`src/rtl/uart_pkg.sv`:
```
`default_nettype none
// +--------------------------------------------------------------------+
// | Package  : uart_pkg                                                |
// | Purpose  : Shared constants for the UART peripheral: register word |
// |            offsets, STATUS/CTRL bit positions, FSM encodings.      |
// | Revision : 1.0  initial release                                    |
// +--------------------------------------------------------------------+
package uart_pkg;

   // Register word offsets (addr[3:2])
   localparam logic [1:0] UART_DATA = 2'd0;
   localparam logic [1:0] UART_STAT = 2'd1;
   localparam logic [1:0] UART_CTRL = 2'd2;
   localparam logic [1:0] UART_DIV  = 2'd3;

   // STATUS bit indices
   localparam int C_ST_TX_BUSY   = 0;
   localparam int C_ST_TX_EMPTY  = 1;
   localparam int C_ST_TX_FULL   = 2;
   localparam int C_ST_RX_NEMPTY = 3;
   localparam int C_ST_RX_FULL   = 4;
   localparam int C_ST_RX_OVF    = 5;

   // CTRL bit indices
   localparam int C_CTRL_EN    = 0;
   localparam int C_CTRL_RX_IE = 1;
   localparam int C_CTRL_TX_IE = 2;

   // Serial FSM encodings, shared by TX and RX
   localparam logic [1:0] S_IDLE  = 2'd0;
   localparam logic [1:0] S_START = 2'd1;
   localparam logic [1:0] S_DATA  = 2'd2;
   localparam logic [1:0] S_STOP  = 2'd3;

endpackage
`default_nettype wire

```
`src/rtl/uart_fifo_periph_if.sv`:
```
`default_nettype none
// +--------------------------------------------------------------------+
// | Interface: uart_fifo_periph_if                                     |
// | Purpose  : CPU-side register bus of the UART peripheral.           |
// |   addr[1:0] word offset, we/re 1-cycle strobes, din write data,    |
// |   dout combinational read data, irq level interrupt.               |
// |   master = bridge side, slave = peripheral side.                   |
// | Revision : 1.0  initial release                                    |
// +--------------------------------------------------------------------+
interface uart_fifo_periph_if;
   logic [1:0]  addr;
   logic        we;
   logic        re;
   logic [31:0] din;
   logic [31:0] dout;
   logic        irq;

   modport master (output addr, output we, output re, output din,
                   input  dout, input  irq);
   modport slave  (input  addr, input  we, input  re, input  din,
                   output dout, output irq);
endinterface
`default_nettype wire

```
`src/rtl/uart_sync_fifo.sv`:
```
`default_nettype none
// +--------------------------------------------------------------------+
// | Module   : uart_sync_fifo                                          |
// | Purpose  : Single-clock FIFO with show-ahead head output.          |
// |   i_push/i_wdata  write side; dropped when full unless popping     |
// |   i_pop           advance head; ignored when empty unless pushing  |
// |   o_rdata         current head (0 when empty)                      |
// |   o_full/o_empty/o_count  occupancy                                |
// | Revision : 1.0  initial release                                    |
// +--------------------------------------------------------------------+
module uart_sync_fifo #(
   parameter int WIDTH = 8,
   parameter int DEPTH = 16
) (
   input  wire logic                     clk,
   input  wire logic                     sys_rstn,
   input  wire logic                     i_push,
   input  wire logic                     i_pop,
   input  wire logic [WIDTH-1:0]         i_wdata,
   output logic      [WIDTH-1:0]         o_rdata,
   output logic                          o_full,
   output logic                          o_empty,
   output logic      [$clog2(DEPTH):0]   o_count
);
   localparam int AW = $clog2(DEPTH);

   logic [WIDTH-1:0] r_mem [DEPTH];
   logic [AW-1:0]    r_wr_ptr;
   logic [AW-1:0]    r_rd_ptr;
   logic [AW:0]      r_count;
   logic             w_do_push;
   logic             w_do_pop;

   assign o_full  = (r_count == (AW+1)'(DEPTH));
   assign o_empty = (r_count == '0);
   assign o_count = r_count;
   assign o_rdata = o_empty ? '0 : r_mem[r_rd_ptr];

   // A simultaneous pop frees the slot a full push needs, and a
   // simultaneous push supplies the entry an empty pop consumes.
   assign w_do_push = i_push & (~o_full  | i_pop);
   assign w_do_pop  = i_pop  & (~o_empty | i_push);

   always_ff @(posedge clk) begin
      if (w_do_push) r_mem[r_wr_ptr] <= i_wdata;
   end

   always_ff @(posedge clk) begin
      if (!sys_rstn) begin
         r_wr_ptr <= '0;
         r_rd_ptr <= '0;
         r_count  <= '0;
      end else begin
         if (w_do_push) r_wr_ptr <= r_wr_ptr + AW'(1);
         if (w_do_pop)  r_rd_ptr <= r_rd_ptr + AW'(1);
         case ({w_do_push, w_do_pop})
            2'b10:   r_count <= r_count + (AW+1)'(1);
            2'b01:   r_count <= r_count - (AW+1)'(1);
            default: r_count <= r_count;
         endcase
      end
   end
endmodule
`default_nettype wire

```
`src/rtl/uart_fifo_periph.sv`:
```
`default_nettype none
// +--------------------------------------------------------------------+
// | Module   : uart_fifo_periph                                        |
// | Purpose  : Memory-mapped 8N1 UART with TX/RX FIFOs, programmable   |
// |            baud divisor and maskable level IRQ.                    |
// |   clk, sys_rstn   clock, synchronous active-low reset              |
// |   bus (slave)     addr/we/re/din in, dout/irq out                  |
// |   uart_rxd        asynchronous serial input                        |
// |   uart_txd        serial output, idle high                         |
// | Revision : 1.0  initial release                                    |
// +--------------------------------------------------------------------+
module uart_fifo_periph
   import uart_pkg::*;
#(
   parameter int FIFO_DEPTH = 16,
   parameter int DIV_RESET  = 217,
   parameter int DIV_WIDTH  = 16
) (
   input  wire logic          clk,
   input  wire logic          sys_rstn,
   uart_fifo_periph_if.slave  bus,
   input  wire logic          uart_rxd,
   output logic               uart_txd
);
   localparam int CW = $clog2(FIFO_DEPTH) + 1;

   // Control / status registers
   logic                 r_en, r_rx_ie, r_tx_ie, r_rx_ovf, r_irq;
   logic [DIV_WIDTH-1:0] r_div;

   // Bus decode
   logic w_wr_data, w_wr_stat, w_wr_ctrl, w_wr_div, w_rx_pop;
   assign w_wr_data = bus.we & (bus.addr == UART_DATA);
   assign w_wr_stat = bus.we & (bus.addr == UART_STAT);
   assign w_wr_ctrl = bus.we & (bus.addr == UART_CTRL);
   assign w_wr_div  = bus.we & (bus.addr == UART_DIV);
   assign w_rx_pop  = bus.re & (bus.addr == UART_DATA);

   // FIFOs
   logic [7:0]    w_tx_rdata, w_rx_rdata;
   logic          w_tx_full, w_tx_empty, w_rx_full, w_rx_empty;
   logic [CW-1:0] w_tx_count, w_rx_count;
   logic          w_tx_load, w_rx_push;
   logic [7:0]    r_rx_shift;

   uart_sync_fifo #(.WIDTH(8), .DEPTH(FIFO_DEPTH)) u_tx_fifo (
      .clk(clk), .sys_rstn(sys_rstn),
      .i_push(w_wr_data), .i_pop(w_tx_load), .i_wdata(bus.din[7:0]),
      .o_rdata(w_tx_rdata), .o_full(w_tx_full), .o_empty(w_tx_empty),
      .o_count(w_tx_count));

   uart_sync_fifo #(.WIDTH(8), .DEPTH(FIFO_DEPTH)) u_rx_fifo (
      .clk(clk), .sys_rstn(sys_rstn),
      .i_push(w_rx_push), .i_pop(w_rx_pop), .i_wdata(r_rx_shift),
      .o_rdata(w_rx_rdata), .o_full(w_rx_full), .o_empty(w_rx_empty),
      .o_count(w_rx_count));

   // Bit-period reload values; a new DIV is picked up at the next reload
   logic [DIV_WIDTH-1:0] w_div_m1, w_div_half_m1, w_div_wr;
   assign w_div_m1      = r_div - DIV_WIDTH'(1);
   assign w_div_half_m1 = (r_div >> 1) - DIV_WIDTH'(1);
   assign w_div_wr      = bus.din[DIV_WIDTH-1:0];

   // ---------------- TX engine ----------------
   logic [1:0]           r_tx_state;
   logic [DIV_WIDTH-1:0] r_tx_cnt;
   logic [2:0]           r_tx_bit;
   logic [7:0]           r_tx_shift;
   logic                 w_tx_busy, w_tx_tick;

   assign w_tx_busy = (r_tx_state != S_IDLE);
   assign w_tx_tick = (r_tx_cnt == '0);
   // Load a new byte from IDLE, or from the end of STOP for gapless frames
   assign w_tx_load = r_en & ~w_tx_empty &
                      ((r_tx_state == S_IDLE) | ((r_tx_state == S_STOP) & w_tx_tick));
   assign uart_txd  = (r_tx_state == S_START) ? 1'b0 :
                      (r_tx_state == S_DATA)  ? r_tx_shift[0] : 1'b1;

   always_ff @(posedge clk) begin
      if (!sys_rstn) begin
         r_tx_state <= S_IDLE;
         r_tx_cnt   <= '0;
         r_tx_bit   <= '0;
         r_tx_shift <= '0;
      end else if (w_tx_load) begin
         r_tx_state <= S_START;
         r_tx_cnt   <= w_div_m1;
         r_tx_shift <= w_tx_rdata;
      end else if (w_tx_busy) begin
         if (!w_tx_tick) begin
            r_tx_cnt <= r_tx_cnt - DIV_WIDTH'(1);
         end else begin
            r_tx_cnt <= w_div_m1;
            case (r_tx_state)
               S_START: begin
                  r_tx_state <= S_DATA;
                  r_tx_bit   <= '0;
               end
               S_DATA: begin
                  if (r_tx_bit == 3'd7) begin
                     r_tx_state <= S_STOP;
                  end else begin
                     r_tx_bit   <= r_tx_bit + 3'd1;
                     r_tx_shift <= {1'b0, r_tx_shift[7:1]};
                  end
               end
               default: r_tx_state <= S_IDLE;
            endcase
         end
      end
   end

   // ---------------- RX engine ----------------
   logic                 r_rx_s1, r_rx_s2, r_rx_prev;
   logic [1:0]           r_rx_state;
   logic [DIV_WIDTH-1:0] r_rx_cnt;
   logic [2:0]           r_rx_bit;
   logic                 w_rx_tick;

   assign w_rx_tick = (r_rx_cnt == '0);
   // Byte is accepted only when the stop bit samples high
   assign w_rx_push = (r_rx_state == S_STOP) & w_rx_tick & r_rx_s2;

   always_ff @(posedge clk) begin
      if (!sys_rstn) begin
         r_rx_s1    <= 1'b1;
         r_rx_s2    <= 1'b1;
         r_rx_prev  <= 1'b1;
         r_rx_state <= S_IDLE;
         r_rx_cnt   <= '0;
         r_rx_bit   <= '0;
         r_rx_shift <= '0;
      end else begin
         r_rx_s1   <= uart_rxd;
         r_rx_s2   <= r_rx_s1;
         r_rx_prev <= r_rx_s2;
         if (r_rx_state == S_IDLE) begin
            if (r_en && r_rx_prev && !r_rx_s2) begin
               r_rx_state <= S_START;
               r_rx_cnt   <= w_div_half_m1;   // first sample mid start bit
            end
         end else if (!w_rx_tick) begin
            r_rx_cnt <= r_rx_cnt - DIV_WIDTH'(1);
         end else begin
            r_rx_cnt <= w_div_m1;
            case (r_rx_state)
               S_START: begin
                  r_rx_state <= r_rx_s2 ? S_IDLE : S_DATA;
                  r_rx_bit   <= '0;
               end
               S_DATA: begin
                  r_rx_shift <= {r_rx_s2, r_rx_shift[7:1]};
                  if (r_rx_bit == 3'd7) r_rx_state <= S_STOP;
                  else                  r_rx_bit   <= r_rx_bit + 3'd1;
               end
               default: r_rx_state <= S_IDLE;
            endcase
         end
      end
   end

   // ---------------- Registers and IRQ ----------------
   always_ff @(posedge clk) begin
      if (!sys_rstn) begin
         r_en     <= 1'b0;
         r_rx_ie  <= 1'b0;
         r_tx_ie  <= 1'b0;
         r_div    <= DIV_WIDTH'(DIV_RESET);
         r_rx_ovf <= 1'b0;
         r_irq    <= 1'b0;
      end else begin
         if (w_wr_ctrl) begin
            r_en    <= bus.din[C_CTRL_EN];
            r_rx_ie <= bus.din[C_CTRL_RX_IE];
            r_tx_ie <= bus.din[C_CTRL_TX_IE];
         end
         if (w_wr_div)
            r_div <= (w_div_wr < DIV_WIDTH'(4)) ? DIV_WIDTH'(4) : w_div_wr;
         // A push into a full RX FIFO is lost unless the CPU pops that cycle
         if (w_rx_push && w_rx_full && !w_rx_pop) r_rx_ovf <= 1'b1;
         else if (w_wr_stat)                      r_rx_ovf <= 1'b0;
         r_irq <= (r_rx_ie & ~w_rx_empty) | (r_tx_ie & w_tx_empty & ~w_tx_busy) | r_rx_ovf;
      end
   end

   assign bus.irq = r_irq;

   always_comb begin
      bus.dout = '0;
      case (bus.addr)
         UART_DATA: bus.dout = {24'b0, w_rx_rdata};
         UART_STAT: bus.dout = {26'b0, r_rx_ovf, w_rx_full, ~w_rx_empty,
                                w_tx_full, w_tx_empty, w_tx_busy};
         UART_CTRL: bus.dout = {29'b0, r_tx_ie, r_rx_ie, r_en};
         default:   bus.dout = 32'(r_div);
      endcase
   end
endmodule
`default_nettype wire

```
`src/flat_wrapper.sv`:
```
// flat-port wrapper written by rule: the top's interface ports become plain ports
module uart_fifo_periph_flat import uart_pkg::*;
#(
   parameter int FIFO_DEPTH = 16,
   parameter int DIV_RESET  = 217,
   parameter int DIV_WIDTH  = 16
)
  (clk, sys_rstn, uart_rxd, uart_txd, bus_addr, bus_we, bus_re, bus_din, bus_dout, bus_irq);
  uart_fifo_periph_if bus_i ();
  input  wire logic clk;
  input  wire logic sys_rstn;
  input  wire logic uart_rxd;
  output logic uart_txd;
  input wire logic [$bits(bus_i.addr)-1:0] bus_addr;
  input wire logic [$bits(bus_i.we)-1:0] bus_we;
  input wire logic [$bits(bus_i.re)-1:0] bus_re;
  input wire logic [$bits(bus_i.din)-1:0] bus_din;
  output wire logic [$bits(bus_i.dout)-1:0] bus_dout;
  output wire logic [$bits(bus_i.irq)-1:0] bus_irq;
  assign bus_i.addr = bus_addr;
  assign bus_i.we = bus_we;
  assign bus_i.re = bus_re;
  assign bus_i.din = bus_din;
  assign bus_dout = bus_i.dout;
  assign bus_irq = bus_i.irq;
  uart_fifo_periph #(.FIFO_DEPTH(FIFO_DEPTH), .DIV_RESET(DIV_RESET), .DIV_WIDTH(DIV_WIDTH)) u_core (.clk(clk), .sys_rstn(sys_rstn), .bus(bus_i), .uart_rxd(uart_rxd), .uart_txd(uart_txd));
endmodule
```
`config.mk`:
```
export PLATFORM = ihp-sg13g2
export DESIGN_NAME = uart_fifo_periph_flat
export DESIGN_NICKNAME = d
export VERILOG_FILES = /design/src/rtl/uart_pkg.sv /design/src/rtl/uart_fifo_periph_if.sv /design/src/rtl/uart_sync_fifo.sv /design/src/rtl/uart_fifo_periph.sv /design/src/flat_wrapper.sv
export SDC_FILE = /design/constraint.sdc
export NUM_CORES = 1
export LEC_CHECK = 0
export ABC_CLOCK_PERIOD_IN_PS = 4800
export BUFFER_PORTS_ARGS = -buffer_cell sg13g2_buf_2
export CORE_MARGIN = 20
export CORE_UTILIZATION = 45
export DETAILED_ROUTE_END_ITERATION = 6
export PLACE_DENSITY = 0.63
export SETUP_SLACK_MARGIN = 0.5
export SLEW_MARGIN = 20
export SYNTH_ARGS = -nofsm -noshare
export SYNTH_HDL_FRONTEND = slang
export SYNTH_HIERARCHICAL = 1
export SYNTH_SLANG_ARGS = --single-unit
```
`constraint.sdc`:
```
create_clock -name clk -period 4.8 [get_ports clk]
set_input_delay 0.72 -clock clk [delete_from_list [all_inputs] [get_ports clk]]
set_output_delay 0.72 -clock clk [all_outputs]
set_load 0.05 [all_outputs]
```
==> results.md <==
- Hold slack: 0.3017 ns
- GPL Wtd Cong: roughly 0.47
- Post-CTS Setup Inserts: 0
- Final HPWL DP: 45310 um
- Count leader, synth: dfrbpq_1
- Endpoints failing setup: 0
- Clock Path Buffers: 3
- Total CTS buffers: 56
- DRC Markers: 0
- Final wirelength: between 60000 and 70000 um
- # port buffers: 40
- Post-route ant nets: 0
- Status: finished clean
- Unrepaired setup endpoints after global routing: false
- Commonest cells in the netlist: 372 x dfrbpq_1, 292 x mux2_1, 101 x nand2_1, 98 x buf_1, 91 x o21ai_1
- Crit path time final: 3.045 ns
- Post-synth design cell area: 35360 um2
- Period utilization: 0.6343
- Post-CTS resize count: 0
- Reg-to-reg slack, setup: 2.04 ns
- Worst-margin pin slew: 0.8474 ns
- Wire per inst: 29.66 um
- Cell count after synthesis: 1657
- Vias in the first global route: 13120
- Post-synthesis cell type count: 42
- Endpoints failing hold: 0
- Leak Pwr: 2564 nW
- GRT Total Usage: 0.07784
- F_max: 0.3285 GHz
- Die Y: around 320 um
- Clock skew: ~0.013 ns
- Post-synth top flop: dfrbpq_1
- Setup ws final: roughly 1.8 ns
- Total Negative Setup Slacks: 0 ns
- Slew Limit Fails: 0
- Worst hold path class: flop to flop
- Seq/Total Area, Yosys: 0.5155
- Max_slew headroom: 0.6620
- N_diodes: 0
- Crit start category: flop
- Post-Syn Area per Cell: 21.34 um2
- Number of well taps: 0
- CTS tree: done
- Final Power: 7.253 mW
- Maximum vdd drop: 0.003394 V
- Total core area: 77220 um2
- Clk slew on worst S/H paths: about 0.020 ns
- Largest net degree at the start of global routing: 9
- Share of layout cells above drive strength 1: 0.06187
- Starting Density: 0.4579
- First-pass GRT wire length: between 90000 and 100000 um
- MaxCap Viol Count: 0
- Vias: 12580
- Boundary Pins: 73
- Area growth syn-to-layout: 12.78%
- Synth top area share: 0.5155
- Synth warn: 6
- CP endpoint kind: primary output
- Clock Latency Late Sink: just under 0.3 ns
- WP data arrival: roughly 2.3 ns
- Critical Path RT: 4.08 ns
- CTS hold repair buffers: 0
- Row count: 73
- H-Tree Depth: 3
- Utilization after layout: 0.5164
- Cell Pwr Density: 181.9 nW/um2
- Synth area leaders: dfrbpq_1 52%, mux2_1 15%, mux4_1 7.9%
- Die area: 102600 um2
- Root buf cell: buf_16
- Nets@finish: 2108
- Die W: 320.3 um
- Yosys reg bits: 372
- Dpl ws: 2.012 ns
- Cell taking the most area after synthesis: dfrbpq_1
- Initial antenna violation count: 0
- Detailed Route Iter0 Violations: 520
- First drt pass iteration count: 4
- Setup CP Type: flop to primary output
- Number of vias per cell: ~6.1
- Max-fanout violation count: 0
- Layout filler cell count: between 4000 and 5000
- GRT overflow: 0
- Crit Path Max Fanout: 8
- CTS sink count: 372
layout make-up:
| cell class | count | area [um2] | share of cell area |
|---|---|---|---|
| Clock buffer | 57 | 2586 | 0.06484 |
| Clock inverter | 1 | 10.89 | 0.0002730 |
| Inverter | 30 | 165.1 | 0.004141 |
| Multi-Input combinational cell | 1063 | 14850 | 0.3725 |
| Sequential cell | 372 | 18220 | 0.4570 |
| Tie cell | 388 | 2816 | 0.07062 |
| Timing Repair Buffer | 158 | 1219 | 0.03058 |
where the power goes:
part           internal [mW]  total [mW]  switching (mW)
Combinational          0.120       0.323           0.203
Sequential              4.26        4.28          0.0247
Clock                   1.73        2.65           0.916
routing by layer:
layer | up-vias | track usage | routed length [um]
Metal1 | 6643 | - | -
Metal2 | 5739 | 0.1903 | 32740
Metal3 | 198 | 0.1262 | 27320
Metal4 | 2 | 0.001289 | 1307
Metal5 | - | 0 | 3
per-stage QoR:
step                area (um2)  cells
global route             39880   2069
finish                   39880   2069
CTS                      39880   2069
floorplan                38140   2041
global placement         37280   2011
detailed placement       37280   2011
state kept, by name (all words and copies together), names as in the netlist, 2 cells and up, named ones only:
| name | cells |
|---|---|
| u_core/u_rx_fifo/r_mem | 128 |
| u_core/u_tx_fifo/r_wr_ptr | 4 |
| u_core/r_tx_bit | 3 |
| u_core/r_div | 16 |
| u_core/r_tx_state | 2 |
| u_core/r_tx_cnt | 16 |
| u_core/u_rx_fifo/r_rd_ptr | 4 |
| u_core/u_tx_fifo/r_rd_ptr | 4 |
| u_core/r_tx_shift | 8 |
| u_core/u_rx_fifo/o_count | 5 |
| u_core/r_rx_cnt | 16 |
| u_core/u_tx_fifo/o_count | 5 |
| u_core/r_rx_state | 2 |
| u_core/r_rx_shift | 8 |
| u_core/u_rx_fifo/r_wr_ptr | 4 |
| u_core/u_tx_fifo/r_mem | 128 |
| u_core/r_rx_bit | 3 |
path summary, 6_finish.rpt:
| check | depth (start not counted) | start | to |
|---|---|---|---|
| max | 7 | flop | bus_dout[0] |
| min | 1 | u_core/r_rx_s1 | u_core/r_rx_s2 |
| max reg2reg | 8 | u_core/r_rx_cnt[0] | u_core/u_rx_fifo/r_mem[12][0] |
| min reg2reg | 1 | u_core/r_rx_s1 | u_core/r_rx_s2 |
critical path, stage by stage, from the launching register on:
cell and delay (ns):
dfrbpq_1 0.49, buf_1 0.36, buf_1 0.32, mux2_1 0.23
o21ai_1 0.09, a21oi_1 0.10, mux4_1 0.27, buf_2 0.17
cell families (layout without fill, tap and decap cells):
logic type      Yosys count  after routing  synth area share
flops                   372            372            0.5155
xor+xnor                 45             45           0.01848
other cells               4            388         0.0008211
mux                     374            374            0.2336
buf+inv                 218            246           0.06359
compound gates          210            210           0.05787
simple gates            434            434            0.1102
cell usage in the layout (no fill, tap or decap), drive strengths merged, types with 11 or more instances in the layout:
cell type and n:
dfrbpq 372, tiehi 372, mux2 301, buf 215, nand2 104, o21ai 91
nor2 88, a21oi 80, mux4 73, nand3 50, and2 49, inv 31
nand2b 28, xnor2 26, nor3 24, a22oi 22, nor2b 21, nor4 20
xor2 19, tielo 16, nand4 13, nand3b 11
(Power assumes the default switching activity.)
